[config.mk]
export PLATFORM = ihp-sg13g2
export DESIGN_NAME = mc_sequencer
export DESIGN_NICKNAME = d
export VERILOG_FILES = /design/src/rtl/rv_ctrl_pkg.sv /design/src/rtl/alu_dec.sv /design/src/rtl/mc_sequencer.sv
export SDC_FILE = /design/constraint.sdc
export NUM_CORES = 1
export LEC_CHECK = 0
export BUFFER_PORTS_ARGS = -buffer_cell sg13g2_buf_2
export CAP_MARGIN = 5
export CORE_MARGIN = 20
export CORE_UTILIZATION = 30
export DETAILED_ROUTE_END_ITERATION = 6
export GPL_TIMING_DRIVEN = 0
export PLACE_DENSITY = 0.56
export SYNTH_ARGS = -nofsm -noshare
export SYNTH_HDL_FRONTEND = slang
export SYNTH_SLANG_ARGS = --single-unit
[constraint.sdc]
create_clock -name clk -period 1.9 [get_ports clk]
set_clock_uncertainty 0.05 [all_clocks]
set_input_delay 0 -clock clk [delete_from_list [all_inputs] [get_ports clk]]
set_output_delay 0 -clock clk [all_outputs]
set_load 0.02 [all_outputs]
[src/rtl/rv_ctrl_pkg.sv]
// Shared encodings for the multi-cycle RV32 subset controller: states, opcodes,
// ALU/immediate selects and trap causes.
package rv_ctrl_pkg;

    typedef enum logic [3:0] {
        S_FETCH    = 4'd0,
        S_DECODE   = 4'd1,
        S_MEMADR   = 4'd2,
        S_MEMREAD  = 4'd3,
        S_MEMWB    = 4'd4,
        S_MEMWRITE = 4'd5,
        S_EXECR    = 4'd6,
        S_EXECI    = 4'd7,
        S_ALUWB    = 4'd8,
        S_BEQ      = 4'd9,
        S_JAL      = 4'd10,
        S_TRAP     = 4'd11
    } state_t;

    localparam logic [6:0] OP_LW  = 7'b0000011;
    localparam logic [6:0] OP_SW  = 7'b0100011;
    localparam logic [6:0] OP_R   = 7'b0110011;
    localparam logic [6:0] OP_I   = 7'b0010011;
    localparam logic [6:0] OP_BEQ = 7'b1100011;
    localparam logic [6:0] OP_JAL = 7'b1101111;

    localparam logic [2:0] ALU_ADD = 3'b000;
    localparam logic [2:0] ALU_SUB = 3'b001;
    localparam logic [2:0] ALU_AND = 3'b010;
    localparam logic [2:0] ALU_OR  = 3'b011;
    localparam logic [2:0] ALU_SLT = 3'b101;

    localparam logic [1:0] ALUOP_ADD   = 2'b00;
    localparam logic [1:0] ALUOP_SUB   = 2'b01;
    localparam logic [1:0] ALUOP_FUNCT = 2'b10;

    localparam logic [1:0] IMM_I = 2'b00;
    localparam logic [1:0] IMM_S = 2'b01;
    localparam logic [1:0] IMM_B = 2'b10;
    localparam logic [1:0] IMM_J = 2'b11;

    localparam logic [1:0] CAUSE_NONE    = 2'b00;
    localparam logic [1:0] CAUSE_ILLEGAL = 2'b01;
    localparam logic [1:0] CAUSE_TIMEOUT = 2'b10;

    function automatic logic [1:0] imm_sel(input logic [6:0] op);
        case (op)
            OP_SW:   return IMM_S;
            OP_BEQ:  return IMM_B;
            OP_JAL:  return IMM_J;
            default: return IMM_I;
        endcase
    endfunction

endpackage

[src/rtl/alu_dec.sv]
// ALU control decode: maps aluop/funct3/funct7b5 to the ALU operation and
// flags whether funct3 is one of the supported register/immediate operations.
module alu_dec
    import rv_ctrl_pkg::*;
(
    input  logic [1:0] aluop,
    input  logic [2:0] funct3,
    input  logic       funct7b5,
    input  logic       op5,
    output logic [2:0] alucontrol,
    output logic       legal
);

    always_comb begin
        legal      = (funct3 == 3'b000) || (funct3 == 3'b010) ||
                     (funct3 == 3'b110) || (funct3 == 3'b111);
        alucontrol = ALU_ADD;
        case (aluop)
            ALUOP_SUB: alucontrol = ALU_SUB;
            ALUOP_FUNCT: begin
                case (funct3)
                    // only R-type (op5 = 1) uses funct7b5 to select subtract
                    3'b000:  alucontrol = (funct7b5 & op5) ? ALU_SUB : ALU_ADD;
                    3'b010:  alucontrol = ALU_SLT;
                    3'b110:  alucontrol = ALU_OR;
                    3'b111:  alucontrol = ALU_AND;
                    default: alucontrol = ALU_ADD;
                endcase
            end
            default: alucontrol = ALU_ADD;
        endcase
    end

endmodule

[src/rtl/mc_sequencer.sv]
// Multi-cycle control FSM for the RV32 subset datapath, with memory wait-state
// timeout, sticky trap and retired-instruction counter.
//
//   state    | meaning
//   FETCH    | read instruction at PC, PC <= PC + 4 on mem_ready
//   DECODE   | branch target into ALU-out, dispatch on opcode
//   MEMADR   | effective address rs1 + imm
//   MEMREAD  | load data, wait for mem_ready
//   MEMWB    | write load data to rd
//   MEMWRITE | store, memwrite held until mem_ready
//   EXECR    | rs1 op rs2
//   EXECI    | rs1 op imm
//   ALUWB    | write ALU-out to rd
//   BEQ      | compare, take branch on zero
//   JAL      | link = oldPC + 4, PC <= target
//   TRAP     | halted until reset
module mc_sequencer
    import rv_ctrl_pkg::*;
#(
    parameter int CNT_W    = 32,
    parameter int MAX_WAIT = 255
) (
    input  logic             clk,
    input  logic             reset,
    input  logic [6:0]       op,
    input  logic [2:0]       funct3,
    input  logic             funct7b5,
    input  logic             zero,
    input  logic             mem_ready,
    output logic             pcwrite,
    output logic             adrsrc,
    output logic             irwrite,
    output logic             memwrite,
    output logic             regwrite,
    output logic [1:0]       resultsrc,
    output logic [1:0]       alusrca,
    output logic [1:0]       alusrcb,
    output logic [1:0]       immsrc,
    output logic [2:0]       alucontrol,
    output logic             halt,
    output logic [1:0]       cause,
    output logic [CNT_W-1:0] instret
);

    localparam int WAIT_W = $clog2(MAX_WAIT + 1);

    state_t            state, state_next;
    logic [WAIT_W-1:0] wait_cnt;
    logic [1:0]        cause_next;
    logic [1:0]        aluop;
    logic              legal;
    logic              retire;
    logic              mem_state;
    logic              timeout;
    logic              pcwrite_raw, irwrite_raw, memwrite_raw, regwrite_raw;

    alu_dec u_alu_dec (
        .aluop      (aluop),
        .funct3     (funct3),
        .funct7b5   (funct7b5),
        .op5        (op[5]),
        .alucontrol (alucontrol),
        .legal      (legal)
    );

    assign timeout = !mem_ready && (wait_cnt == WAIT_W'(MAX_WAIT));

    always_comb begin
        state_next   = state;
        cause_next   = cause;
        retire       = 1'b0;
        mem_state    = 1'b0;
        pcwrite_raw  = 1'b0;
        irwrite_raw  = 1'b0;
        memwrite_raw = 1'b0;
        regwrite_raw = 1'b0;
        adrsrc       = 1'b0;
        resultsrc    = 2'b00;
        alusrca      = 2'b00;
        alusrcb      = 2'b00;
        aluop        = ALUOP_ADD;
        case (state)
            S_FETCH: begin
                mem_state   = 1'b1;
                alusrcb     = 2'b10;
                resultsrc   = 2'b10;
                irwrite_raw = mem_ready;
                pcwrite_raw = mem_ready;
                if (mem_ready) begin
                    state_next = S_DECODE;
                end else if (timeout) begin
                    state_next = S_TRAP;
                    cause_next = CAUSE_TIMEOUT;
                end
            end
            S_DECODE: begin
                alusrca = 2'b01;
                alusrcb = 2'b01;
                case (op)
                    OP_LW, OP_SW: state_next = S_MEMADR;
                    OP_R:         state_next = legal ? S_EXECR : S_TRAP;
                    OP_I:         state_next = legal ? S_EXECI : S_TRAP;
                    OP_BEQ:       state_next = (funct3 == 3'b000) ? S_BEQ : S_TRAP;
                    OP_JAL:       state_next = S_JAL;
                    default:      state_next = S_TRAP;
                endcase
                if (state_next == S_TRAP) cause_next = CAUSE_ILLEGAL;
            end
            S_MEMADR: begin
                alusrca    = 2'b10;
                alusrcb    = 2'b01;
                state_next = (op == OP_SW) ? S_MEMWRITE : S_MEMREAD;
            end
            S_MEMREAD: begin
                mem_state = 1'b1;
                adrsrc    = 1'b1;
                if (mem_ready) begin
                    state_next = S_MEMWB;
                end else if (timeout) begin
                    state_next = S_TRAP;
                    cause_next = CAUSE_TIMEOUT;
                end
            end
            S_MEMWB: begin
                resultsrc    = 2'b01;
                regwrite_raw = 1'b1;
                retire       = 1'b1;
                state_next   = S_FETCH;
            end
            S_MEMWRITE: begin
                mem_state    = 1'b1;
                adrsrc       = 1'b1;
                memwrite_raw = 1'b1;
                if (mem_ready) begin
                    retire     = 1'b1;
                    state_next = S_FETCH;
                end else if (timeout) begin
                    state_next = S_TRAP;
                    cause_next = CAUSE_TIMEOUT;
                end
            end
            S_EXECR: begin
                alusrca    = 2'b10;
                aluop      = ALUOP_FUNCT;
                state_next = S_ALUWB;
            end
            S_EXECI: begin
                alusrca    = 2'b10;
                alusrcb    = 2'b01;
                aluop      = ALUOP_FUNCT;
                state_next = S_ALUWB;
            end
            S_ALUWB: begin
                regwrite_raw = 1'b1;
                retire       = 1'b1;
                state_next   = S_FETCH;
            end
            S_BEQ: begin
                alusrca     = 2'b10;
                aluop       = ALUOP_SUB;
                pcwrite_raw = zero;
                retire      = 1'b1;
                state_next  = S_FETCH;
            end
            S_JAL: begin
                alusrca     = 2'b01;
                alusrcb     = 2'b10;
                pcwrite_raw = 1'b1;
                state_next  = S_ALUWB;
            end
            S_TRAP:  state_next = S_TRAP;
            default: state_next = S_FETCH;
        endcase
    end

    // Strobes are gated by reset so an asynchronous reset cannot pulse a write.
    assign pcwrite  = pcwrite_raw  & reset;
    assign irwrite  = irwrite_raw  & reset;
    assign memwrite = memwrite_raw & reset;
    assign regwrite = regwrite_raw & reset;
    assign immsrc   = imm_sel(op);
    assign halt     = (state == S_TRAP);

    always_ff @(posedge clk or negedge reset) begin
        if (!reset) begin
            state    <= S_FETCH;
            cause    <= CAUSE_NONE;
            wait_cnt <= '0;
            instret  <= '0;
        end else begin
            state <= state_next;
            cause <= cause_next;
            if (state_next != state) begin
                wait_cnt <= '0;
            end else if (mem_state && !mem_ready) begin
                wait_cnt <= wait_cnt + WAIT_W'(1);
            end
            if (retire) instret <= instret + CNT_W'(1);
        end
    end

endmodule

### Yosys cells after proc, flatten, opt, wreduce, memory -nomap -nowiden

Cells that the tools add are included.

| storage, ports and cells | value |
|---|---|
| output and inout bits | 51 |
| flip-flop bits (word level) | 46 |
| word-level logic and storage cells | 94 |
| bits of input ports | 15 |

| operators by class | value |
|---|---|
| eq/ne operators | 28 |
| bitwise gates (word level) | 5 |
| multiplexer cells | 33 |
| add/sub/neg operators | 2 |
| reductions and logical operators | 22 |

Operators by type and width:

| cell | count |
|---|---|
| $add A32 B1 Y32 const B | 1 |
| $mux W4 | 7 |
| $pmux W4 S7 | 1 |
| $eq A4 B4 Y1 const B | 5 |
| $pmux W2 S2 | 5 |
| $pmux W4 S5 | 1 |
| $eq A4 B3 Y1 const B | 4 |
| $mux W8 | 2 |
| $eq A7 B6 Y1 const B | 2 |
| $eq A7 B7 Y1 const B | 2 |
| $pmux W3 S4 | 1 |
| $reduce_or A2 Y1 | 6 |
| $reduce_or A3 Y1 | 4 |
| $add A8 B1 Y8 const B | 1 |
| $eq A4 B2 Y1 const B | 2 |
| $eq A8 B8 Y1 const B | 1 |
| $mux W2 | 4 |
| $eq A7 B2 Y1 const B | 1 |
| $eq A7 B5 Y1 const B | 1 |
| $mux W1 | 7 |
| $eq A3 B3 Y1 const B | 2 |
| $pmux W2 S3 | 1 |
| $pmux W3 S2 | 1 |
| $and A1 B1 Y1 | 5 |
| other kinds (18) | 23 |

### Longest topological paths before layout

Gate-level depths: netlist (run 1).

| logic depth | value |
|---|---|
| depth in word-level cells | 10 |
| depth in mapped cells | 8 |

### Cells and area by module

Synthesis (run 1) repeated with hierarchy kept, for this count alone.

| unflattened totals | value |
|---|---|
| cell total of the unflattened synthesis | 294 |
| area, all modules | 4,737.3 um^2 |

Modules (own cells, without submodules):

| module | seq. area each (um^2) | area each (um^2) | instances | cells an instance |
|---|---|---|---|---|
| mc_sequencer | 2,253.5 | 4,630.2 | 1 | 282 |
| alu_dec | 0.0 | 107.0 | 1 | 12 |

### Least setup slack after synthesis (run 1)

Ideal clock, no wire load.

| timing path | value |
|---|---|
| path type | flip-flop to flip-flop |
| start point | register instret[5] |
| end point | register instret[27] |
| data arrival time | 1,434 ps |
| cell stages (with the launch flop) | 7 |
| setup slack | 291 ps |
| setup time | 125 ps |
| required time | 1,725 ps |
| period minus slack after synthesis | 1,609 ps |
| path through | dfrbpq_1 -> and3_1 -> nand4_1 -> nor4_2 -> nand3_1 -> nor3_1 -> xor2_1 |

| between the ends | value |
|---|---|
| word-level cells in the longest chain between the ends | 1 |

Ends and longest elaborated chain:

| element | RTL line | RTL |
|---|---|---|
| from (decl) | mc_sequencer.sv:42 | `output logic [CNT_W-1:0] instret` |
| from (signal assigned) | mc_sequencer.sv:198 | `if (retire) instret <= instret + CNT_W'(1);` |
| $add A32 B1 Y32 | mc_sequencer.sv:198 |  |

No other way between the ends.
A chain may end at the register's enable or synchronous reset.

### Worst setup path in the final report (run 1)

| timing path | value |
|---|---|
| start point | register state[3] |
| end point | register instret[27] |

| between the ends | value |
|---|---|
| word-level cells in the longest chain between the ends | 3 |
| elaborated cells on any way between the ends | 6 |

Ends and longest elaborated chain:

| element | RTL line | RTL |
|---|---|---|
| from (decl) | mc_sequencer.sv:47 | `state_t state, state_next;` |
| from (signal assigned) | mc_sequencer.sv:191 | `state <= state_next;` |
| $eq A4 B4 Y1 / $eq A4 B3 Y1 (equally long branches) | mc_sequencer.sv:82 | `case (state)` |
| $reduce_or A3 Y1 (no line) | -- |  |
| $pmux W1 S2 (*) | mc_sequencer.sv:82 |  |

Mark *: on every way between the ends. The rest lies on a longest branch, timed or not.

==> out/results.txt, run 1 <==
Global routing finished with a remaining overflow of 0. The initial utilization of the core area, before any placement, comes to 31.7%. The most critical setup path has its endpoint at instret[27]$_DFFE_PN0P_.

The post-placement worst setup slack came out at 0.0281 ns. The number of antenna violations at the first check in global routing was 0; the floorplan die area was 28000 um^2. The number of DRC markers after the initial detailed-route iteration was 107. The element type at the critical path end is a register.

The region available for standard cell placement spans 15300 um^2. The post-route fraction of the period consumed by the critical path is 94.2%, and the post-synthesis cell area is 4860 um^2. Summing the sequential cell areas from Yosys gives 46.4% of the chip area. For the total negative slack for setup checks, the log shows 0 ns.

In the final layout, the share of cells above drive strength 1 is 20.8%. TritonCTS built the clock tree. The routed design uses 4620 um of Metal3 wire. The mean area per synthesized cell is 15.8 um^2. The placed instances occupy a cell area of 5570 um^2. The maximum number of buffers from clock root to sink is 2, and the total number of tap cells is 0. The run gives 3 as the number of H-tree levels. The number of global-route vias before repair is 2495, and the slew at the pin closest to its max-slew limit is 0.280 ns. For the number of failing hold endpoints at the final stage, the log shows 0.

The count of inserted antenna diode cells was 0. The startpoint identified for the worst register-to-register timing path is state[3]$_DFF_PN0_. For flop-to-flop paths, the worst setup slack is 0.11 ns. CTS saw 46 sinks.

The number of clock buffers inserted by TritonCTS came out at 9. For this run, the share of the core covered by cells in the final layout is 37.6%. In this design, the stage delay of the slowest critical-path cell is 0.24 ns. For this block, wires on Metal2 add up to 5430 um. In this run, distinct cell masters in the synthesized netlist total 29. The detail-routed net length per standard cell was 25.4 um.

The run gives 2428 as the routed via count. The layout overhead on the synthesized area was 18.7%; the cell leakage power was 616 nW. The run gives 0 as the number of max-slew violations in the final report. The number of setup violations in the final report is 0, and the top achievable clock speed is 0.559 GHz. The cell count of the worst reg-to-reg path came out at 10. The slowest library cell on the worst path is nor4_2.

The post-synthesis instance total is 307, and the HPWL reported at the end of detailed placement is 8290 um. After detailed routing, the number of remaining DRC violations is 0. Setup slack closes at 0.110 ns. The total power density per cell area was 514 nW/um^2.

The tools report the reg-to-reg critical path endpoint as instret[27]$_DFFE_PN0P_. On the final layout, the worst hold slack is 0.0689 ns. The final layout contains routed wiring with a total length of 10200 um. The class of the tightest hold or removal check is in2async. The largest fanout on the critical path works out to 8. Setup repair after global routing left no endpoint under its margin. The signal on the critical path passes through buf_4 -> buf_1 -> nor2b_1 -> a21oi_1 -> nor4_2 -> buf_1 -> nand3_1 -> buf_4 -> nor3_1 -> xor2_1. Including well taps, the total number of placed cells is 388. The row count is 32. IR analysis of the VDD net gives a maximum drop of 3790 uV. The number of ports placed on the die boundary was 66. The number of warnings printed during yosys synthesis was 1. The total power after layout was 2.97 mW; the post-route cell area was 5770 um^2. The first-pass GRT wire length was 16200 um. The global-route total usage across every layer is 4.99%, and the clock latency of the later-clocked register in the worst-skew pair is 0.22 ns.

Die boundary height: 167 um. Synthesis produced a netlist with a net count of 322. The logs give 0.511 for the placer's final routability congestion estimate and 88.8% for the headroom to the max-slew limit.

The most critical setup path has its startpoint at state[3]$_DFF_PN0_. For the quantity of hold-fixing buffers added after cts, the log shows 0. Number of max-cap violations: 0. For the worst setup path, the data required time is 1.95 ns.

The critical path is of the reg2reg type. The number of max-fanout violations in the final report came out at 0. The run finished with clean final reports. STA classifies the critical path startpoint as a register.

STA puts the critical path data arrival time at 1.84 ns. The logs give 404 for the post-route non-filler standard cell count and 419 for the final layout net count. After filler insertion, the fill cell instance count of the layout stands at 1003. The final critical delay including setup and external delays works out to 1.79 ns. The run gives 4 as the total iterations of the first detailed-routing run. Counting flops and latches in the post-synthesis netlist gives 46. Measured along the x axis, the die boundary spans 167 um.

The via density per instance is 6.01. Entering global routing, the biggest net connects 9 pins. The cell sitting at the root of the clock tree is a buf_4. The post-route antenna net violation count came out at 0. After clock tree synthesis, the clock-pin slew on the worst setup and hold paths is 0.04 ns.

The wire length on Metal4 is 162 um, and the count of input and output buffers is 65.
==> per-layer routing <==
metal,up-vias,GRT usage (%),share of wire [%]
Metal5,-,0,0.22
Metal4,2,0,1.6
Metal3,43,8.38,45
Metal2,1099,12.0,53
Metal1,1284,-,-
==> worst max-delay path, delay by kind of cell, from the launching register on <==
| family | cells | cell delay, ns |
|---|---|---|
| buffers and inverters | 4 | 0.53 |
| DFF | 1 | 0.18 |
| AOI/OAI and AO/OA | 1 | 0.19 |
| and+or+nand+nor | 4 | 0.60 |
| xor gates and xnor gates | 1 | 0.12 |
==> power breakdown <==
part           total, mW  internal (mW)  switching [mW]
sequential          1.49           1.44          0.0543
clock              0.378          0.177           0.200
combinational       1.10          0.431           0.669
==> cell families (layout without fill, tap and decap cells) <==
group,Yosys count,count (layout),share of synthesized area [%]
compound gates,38,38,7.65
xor+xnor,41,41,12.2
buf+inv,30,127,4.37
flops,46,46,46.4
simple gates,152,152,29.4
==> worst min-delay path by stage <==
stage | endpoint | depth (start not counted) | startpoint | slack (ns)
floorplan | cause[0]$_DFFE_PN0P_ | 0 | reset | 0.05
global placement | alucontrol[1] | 4 | funct3[2] | 0.19
detailed placement | alucontrol[1] | 4 | funct3[2] | 0.21
CTS | instret[27]$_DFFE_PN0P_ | 2 | reset | 0.06
global route | instret[25]$_DFFE_PN0P_ | 2 | reset | 0.05
finish | instret[27]$_DFFE_PN0P_ | 2 | reset | 0.07
==> layout by cell type, fill, tap and decap left out, types with 12 or more instances in the layout <==
cell,netlist,final
a21oi_1,15,15
buf_1,6,23
buf_2,0,68
buf_4,2,12
dfrbpq_1,46,46
inv_1,20,22
nand2_1,28,28
nand3_1,18,18
nand4_1,14,14
nor2_1,25,25
nor3_1,13,13
o21ai_1,15,15
xnor2_1,30,30
==> final cells by class <==
class / count / area, um^2 / share of cell area (%)
plain buffers: 9 / 96.2 / 1.67
clock buffers: 9 / 131 / 2.26
clock inverters: 2 / 10.9 / 0.189
inverters: 21 / 116 / 2.01
multi-input cells: 231 / 2410 / 41.7
flip-flops and latches: 46 / 2250 / 39.1
repair buffers: 86 / 755 / 13.1
==> synth_stat cells (all sizes together) <==
cell     n  area share, %
and3     5            1.3
a22oi    3           0.67
or3      2           0.52
a21oi   15            2.8
nand4   14            3.1
or4      2           0.60
buf      9            2.0
a21o     3           0.78
nor4     5            1.3
nor3    13            2.4
xnor2   30            9.0
nor2    25            3.7
nand2   28            4.2
nand3   18            3.4
and2     7            1.3
dfrbpq  46             46
or2      9            1.7
nor2b    6            1.1
nand3b   4            1.0
inv     21            2.4
and4     9            2.7
xor2    11            3.3
nand2b   5           0.93
o21ai   15            2.8
a221oi   2           0.60
==> repair_timing <==
| action | CTS | global route |
|---|---|---|
| setup buffers | 0 | 5 |
| resized for setup | 0 | 1 |
| endpoints found under the setup margin | 0 | 14 |
==> sequential cells by signal, summed over array words and instances, names as in the netlist <==
register  count
cause         2
instret      32
state         4
wait_cnt      8
No activity file was read; power rests on OpenSTA's default activity.
==> inputs of run 2 (changes only) <==
CTS_BUF_LIST = sg13g2_buf_4 sg13g2_buf_8   (was default)
SYNTH_HIERARCHICAL = 1   (was default)
==> run 2 against run 1 <==
Synthesized cell count is 4.2% lower. Sequential power hardly changed. Sequential share of layout area is 1.1 points higher. Design area is 2.7% lower. Via count is 4.6% lower. Sequential cell count stayed put. Die area is 1.9% lower.
==> out/results.txt, run 2 <==
The run finished with clean final reports. Of the total power, combinational logic draws 32.8%. The synthesized netlist contains 29 unique library cells. The global-route congestion overflow total is 0. Number of max-fanout violations in the final report: 0.

The number of remaining DRC errors is 0, and the top achievable clock speed is 0.571 GHz. The routed design has 9640 um of wire. In the final layout, the registers with the most flip-flops are instret (32), wait_cnt (8), state (4). The via density per instance came out at 5.97. After synthesis, the cell types taking the most area are dfrbpq_1 (48%), xnor2_1 (8.0%), nand2_1 (4.4%).

The worst hold path stage count came out at 4. For hold timing, the worst endpoint is cause[0]$_DFFE_PN0P_. Entering global routing, the biggest net connects 9 pins.

The kind of critical path is reg2reg. Global routing used 4.77% of the available tracks across all layers. Number of filler cells placed in the layout: 994. Of all cell types, the one taking the most synthesized area is dfrbpq_1. The area growth from synthesis to layout is 18.5%. The number of max-slew violations in the final report is 0.

In this run the most critical hold path is launched from mem_ready. For the finished layout, the period the worst path requires is 1.75 ns. The analysis attributes to net switching a power of 0.829 mW. For flop-to-flop paths, the worst setup slack is 0.15 ns. After global routing, the most crowded layer is Metal2. The total number of tap cells is 0, and the number of antenna violations at the first check in global routing is 0. The share of the yosys chip area belonging to registers is 47.6%. Of the post-synthesis cell area, the dominant cell type holds 47.6%. The clock slew seen by the registers of the worst setup and hold paths was 0.05 ns; the number of ports placed on the die boundary was 66.

The tools report the library cell used as clock root buffer as buf_4. The top flip-flop cell by instance count after synthesis was dfrbpq_1. For this run, global-route usage on Metal2 was measured as 11.0%. The congestion estimate from routability-driven global placement came to 0.546. The class of the tightest hold or removal check was in2reg. The analysis attributes to cell leakage a power of 616 nW. The die covers 27400 um^2. For the first-pass GRT wire length, the log shows 15400 um. Input and output buffers added on the ports amount to 65.

The area of the core was 15200 um^2; the synthesized net count was 309. The number of failing hold endpoints at the final stage was 0. Ranked by instance count, the synthesized netlist is headed by dfrbpq_1 (46), nand2_1 (29), xnor2_1 (26), nor2_1 (20), a21oi_1 (16). Die boundary height: 166 um. The run gives 403 as the final layout net count. The register ranked first by flip-flop count was instret.

For this run, the detailed router's first-pass iteration total came to 4. Setup repair after global routing could not meet its margin everywhere. Cell count of the worst reg-to-reg path: 8. A synthesized cell averages 16.1 um^2. For the number of H-tree levels, the log shows 3. The total negative slack for setup checks is 0 ns, and the HPWL reported at the end of detailed placement is 7760 um. The worst setup path is captured at a register. The tools report the post-route antenna net violation count as 0. Number of clock buffers inserted by TritonCTS: 9. The quantity of hold-fixing buffers added after cts was 0; the required time at the worst-slack endpoint was 1.96 ns. Total power density per cell area: 504 nW/um^2. The library cells used most frequently in the layout, excluding fill and tap cells, are buf_2 (68), dfrbpq_1 (46), nand2_1 (29). The number of DRC markers after the initial detailed-route iteration was 121; the arrival time at the worst endpoint was 1.81 ns. No sink is reached through more buffers than the 2 on the longest clock path. The run gives 8.39% as the Metal3 usage.

The repair_antennas step left the layout with diodes totalling 0. The largest fanout on the critical path was 7. Leaving out fill and tap cells, the most frequent cell in the layout is buf_2. The detail-routed net length per standard cell came out at 24.8 um. In this run, synthesis produced a sequential element count of 46. The worst register-to-register path begins at state[2]$_DFF_PN0_.

The ratio of cells with drive above 1 in the final layout was 21.4%. For the routed via count, the log shows 2316. The logs give 0.23 ns for the clock latency of the later-clocked register in the worst-skew pair and 0 for the number of setup violations in the final report.

The clock drives 46 sinks. The tools report the post-synthesis cell area as 4740 um^2. Type of origin of the critical path: a register. Headroom to the max-slew limit came out at 86.8%. The tools report the initial cell density of the core as 31.3%. The run gives 4 as the number of warnings printed during yosys synthesis.

In the global route stage, Metal4 resource usage came out at 0%. The total power after layout came out at 2.83 mW. The clock network burns 13.7% of the power. The die is 166 um wide. After floorplanning, the core was divided into 32 placement rows. TritonCTS built the clock tree. The number of flip-flops in the largest register came out at 32.

The run gives 53.5% as the part of the total power dissipated in sequential elements. In this run switching power makes up 29.3% of total power. The tools report the number of max-cap violations as 0.

The worst-case IR drop observed on VDD is 5300 uV. The number of global-route vias before repair is 2460, and the internal portion of total power is 2.00 mW. The most frequent cell after synthesis was dfrbpq_1.

The reg-to-reg critical path endpoint was instret[31]$_DFFE_PN0P_. The post-synthesis instance total was 294; the slew at the pin closest to its max-slew limit was 0.330 ns. After layout, the worst path uses 92.2% of the clock period.
run 2: changes by cell type after synthesis, sizes merged, moves of 4 or more:
cell | before | now
nand3 | 18 | 13
xnor2 | 30 | 26
nor2b | 6 | 12
nand2b | 5 | 13
nor2 | 25 | 20
and4 | 9 | 5
nor4 | 5 | 11
o21ai | 15 | 11
inv | 21 | 11
and2 | 7 | 11
run 2: logic make-up (layout without fill, tap and decap cells):
group	after synthesis	in the layout	synth area share [%]
AOI/OAI and AO/OA	33	33	6.74
and+or+nand+nor	157	157	31.2
buffers and inverters	19	113	2.57
xor gates and xnor gates	39	39	11.9
DFF	46	46	47.6
run 2: layout make-up:
type                       count  area (um^2)  share of cell area, %
multi-input combinational    229         2370                   42.3
sequential                    46         2250                   40.2
timing repair buffer          83          722                   12.9
clock buffer                   9          131                   2.33
buffer                         8         61.7                   1.10
inverter                      11         59.9                   1.07
clock inverter                 2         10.9                  0.194
run 2: how the worst max path moves through the flow:
stage	slack (ns)	startpoint	end	cells past startpoint
6_report	0.15	state[2]$_DFF_PN0_	instret[31]$_DFFE_PN0P_	8
5_1_grt	-0.01	state[2]$_DFF_PN0_	instret[31]$_DFFE_PN0P_	8
4_1_cts	0.03	state[3]$_DFF_PN0_	instret[31]$_DFFE_PN0P_	7
3_5_place_dp	0.06	state[3]$_DFF_PN0_	instret[31]$_DFFE_PN0P_	7
3_3_place_gp	0.05	state[3]$_DFF_PN0_	instret[31]$_DFFE_PN0P_	7
2_1_floorplan	0.41	state[2]$_DFF_PN0_	instret[31]$_DFFE_PN0P_	7
run 2: layer usage:
metal / part of all wire [%] / wire length [um] / up-vias
Metal2: 48 / 4660 / 1057
Metal3: 50 / 4840 / 26
Metal4: 1.5 / 141 / 0
Metal1: - / - / 1233
Metal5: 0 / 0 / -
run 2: worst max-delay path, stage by stage (launching register included):
cell      delay (ns)
dfrbpq_1        0.25
nor2b_2         0.18
a21oi_2         0.09
nor4_2          0.27
nand4_1         0.17
buf_2           0.12
nor4_2          0.19
nand4_1         0.18
xnor2_1         0.12
run 2: stage by stage:
step	hold WS (ns)	cell area [um^2]	utilization (%)	setup slack (ns)	cells
global route	0.0389	5610	37.0	-0.0144	388
floorplan	0.0428	4740	-	0.409	294
global placement	0.187	5330	35.2	0.0544	359
finish	0.0301	5610	37.0	0.149	388
CTS	0.0260	5580	36.9	0.0292	386
detailed placement	0.190	5440	35.9	0.0555	375
run 2: repair_timing:
item                       4_1_cts  5_1_grt
setup buffers                    0        2
resized for setup                0        1
setup endpoints to repair        0       11
run 2: power by group through the flow:
stage / logic, mW / registers, mW / clock network [mW]
floorplan: 0.588 / 1.55 / 0
global placement: 0.903 / 1.53 / 0
detailed placement: 0.928 / 1.53 / 0
CTS: 0.933 / 1.51 / 0.406
global route: 1.04 / 1.52 / 0.442
finish: 0.927 / 1.51 / 0.387
==> inputs of run 3 (changes only) <==
clock period = 1.8 ns   (was 1.9 ns; I/O delays follow)
==> run 3 against run 2 <==
Die area stayed put. Combinational power is 9% higher. Register-to-register slack worse by 0.02 ns.
==> out/results.txt, run 3 (same netlist as run 2, synthesis figures left out) <==
The count of nets left with antenna violations once routing finished came out at 0. The count of buffers added on input and output ports is 65. The layout overhead on the synthesized area is 20.0%, and the number of antenna violations at the first check in global routing is 0. In the final layout, the registers with the most flip-flops are instret (32), wait_cnt (8), state (4). The required time at the worst-slack endpoint is 1.86 ns. Number of max-slew violations in the final report: 0. The worst setup path is launched from a register. The detail-routed net length per standard cell came out at 24.5 um. For the number of global-route vias before repair, the log shows 2476. The number of hold buffers added after CTS was 0. In the routed design, unresolved DRC markers number 0.

For the pin with the worst max-slew slack, the measured transition is 0.324 ns. The total number of tap cells came out at 0. Wire segments on Metal4 add up to 78 um in the final route. The most common cell after layout, fill and taps aside was buf_2.

The root buffer cell chosen for the clock tree is buf_4. Traced cell by cell, the critical path runs through nor2b_2 -> a21oi_2 -> nor4_2 -> buf_2 -> nand4_1 -> buf_2 -> nor4_2 -> nand4_1 -> xnor2_1. Across every metal layer, demand over resource in global routing totals 4.78%. The biggest cell delay along the critical path is 0.26 ns. The ratio of cells with drive above 1 in the final layout is 21.7%, and the area of the core is 15200 um^2. On the final layout, the worst hold slack is 0.0334 ns.

In this run the deepest clock path goes through 2 buffers. In the layout the commonest cells are buf_2 (69), dfrbpq_1 (46), buf_1 (29), nand2_1 (29), xnor2_1 (26). The global-route congestion overflow total is 0, and the width of the chip is 166 um.

The register ranked first by flip-flop count was instret. The run gives 31.3% as the initial cell density of the core. At the end of the flow, the number of nets in the layout was 411. The clock slew seen by the registers of the worst setup and hold paths came out at 0.05 ns.

The class of the tightest hold or removal check was in2reg. Post-route fraction of the period consumed by the critical path: 92.8%. The number of antenna diodes in the final layout is 0.

The tools report the maximum number of pins on one net before global-route repair as 9. The number of max-fanout violations in the final report is 0, and the row count is 32. In this run, the number of DRC markers left after iteration 0 of detailed routing was 135. The worst pin sits at a relative slew slack of 87.1%. Dividing total power by cell area gives a power density of 531 nW/um^2. The number of H-tree levels was 3; the number of clock buffers inserted by TritonCTS was 9.

For the top achievable clock speed, the log shows 0.599 GHz. The highest signal layer in the routed design was Metal4. For the worst-skew pair, the clock arrives at the later sink with an insertion delay of 0.23 ns. The clock net in this run drives a total of 46 sinks.

TritonCTS built the clock tree. Of all nets on the critical path, the largest fanout is 7. For the number of failing hold endpoints at the final stage, the log shows 0. The arrival time at the worst endpoint is 1.73 ns, and the Metal2 layer wirelength in the final routing is 4730 um. Using the TritonRoute via totals, the vias-per-cell ratio works out to 5.90. The register with the most flip-flops in the layout has 32 of them. The flow ran to the end, and the final reports show no timing, DRC or antenna violations. The analysis attributes to cell leakage a power of 612 nW.

The run gives 9710 um as the total detailed-routing wirelength. Element type at the critical path end: a register. The critical path in this run is classified as reg2reg. At the end of routability-driven placement, the weighted congestion stood at 0.546.

The slowest stage of the critical path belongs to the cell dfrbpq_1. The critical path contains buffers and inverters numbering 2 combined. The total power after layout was 3.02 mW; the routed length on Metal3 was 4890 um. The HPWL reported at the end of detailed placement is 7760 um. Among cell families on the critical path, the largest total delay comes from simple AND/OR/NAND/NOR gates.

The peak ir drop on the vdd network was 5770 uV; the first-pass GRT wire length was 15500 um. The final route contains 2337 vias. The die boundary height was 166 um; the final critical delay including setup and external delays was 1.67 ns. For the number of setup violations in the final report, the log shows 0.

The floorplan die area is 27400 um^2. Before antenna repair, the detailed router went through 4 iterations. For this design the top-level I/O count stands at 66. Number of max-cap violations: 0.
-- run 3: cell types whose count changed in the layout (fill, tap and decap cells not counted), sizes merged --
cell | previous run | this run
buf | 100 | 108
-- run 3: worst register-to-register path, delay by kind of cell, from the launching register on --
family                    cells  stage delay, ns
xor gates and xnor gates      1            0.12
and+or+nand+nor               5            0.80
buffers and inverters         2            0.25
AOI/OAI and AO/OA             1            0.08
DFF                           1            0.26
-- run 3: power by group --
group          switching, mW  internal (mW)
Combinational          0.595          0.417
Sequential            0.0673           1.53
Clock                  0.218          0.187
-- run 3: stage by stage --
step	setup slack (ns)	instance area, um^2	utilization [%]	instances	TNS, ns
detailed placement	-0.0445	5440	35.9	375	-0.111
floorplan	0.309	4740	-	294	0
global placement	-0.0456	5330	35.2	359	-0.0525
finish	0.130	5680	37.5	396	0
global route	-0.00660	5680	37.5	396	-0.00660
CTS	0.0446	5610	37.0	388	0
-- run 3: area by class of cell --
class / count / area [um^2]
Clock buffer: 9 / 131
Timing Repair Buffer: 91 / 789
Clock inverter: 2 / 10.9
Buffer: 8 / 61.7
Sequential cell: 46 / 2250
Multi-Input combinational cell: 229 / 2380
Fill cell: 994 / 9470
Inverter: 11 / 59.9
-- run 3: final timing paths --
path                                         start                 endpoint  slack, ns  cells after the start
min reg2reg                instret[31]$_DFFE_PN0P_  instret[31]$_DFFE_PN0P_       0.24                      1
max                             state[2]$_DFF_PN0_  instret[31]$_DFFE_PN0P_       0.13                      9
min                                      mem_ready     cause[0]$_DFFE_PN0P_       0.03                      4
max in group asynchronous                    reset  instret[20]$_DFFE_PN0P_       0.98                      5
max reg2reg                     state[2]$_DFF_PN0_  instret[31]$_DFFE_PN0P_       0.13                      9
min in group asynchronous                    reset  wait_cnt[7]$_DFFE_PN0P_       0.05                      2
-- run 3: per-layer routing --
metal	track usage (%)	vias up
Metal1	-	1249
Metal2	11.0	1066
Metal3	8.40	22
Metal4	0	0
Metal5	0	-
-- run 3: what timing repair did --
item | in CTS | in global routing
pin swaps | 1 | 4
endpoints found under the setup margin | 8 | 15
resized for setup | 1 | 1
setup buffers | 2 | 8
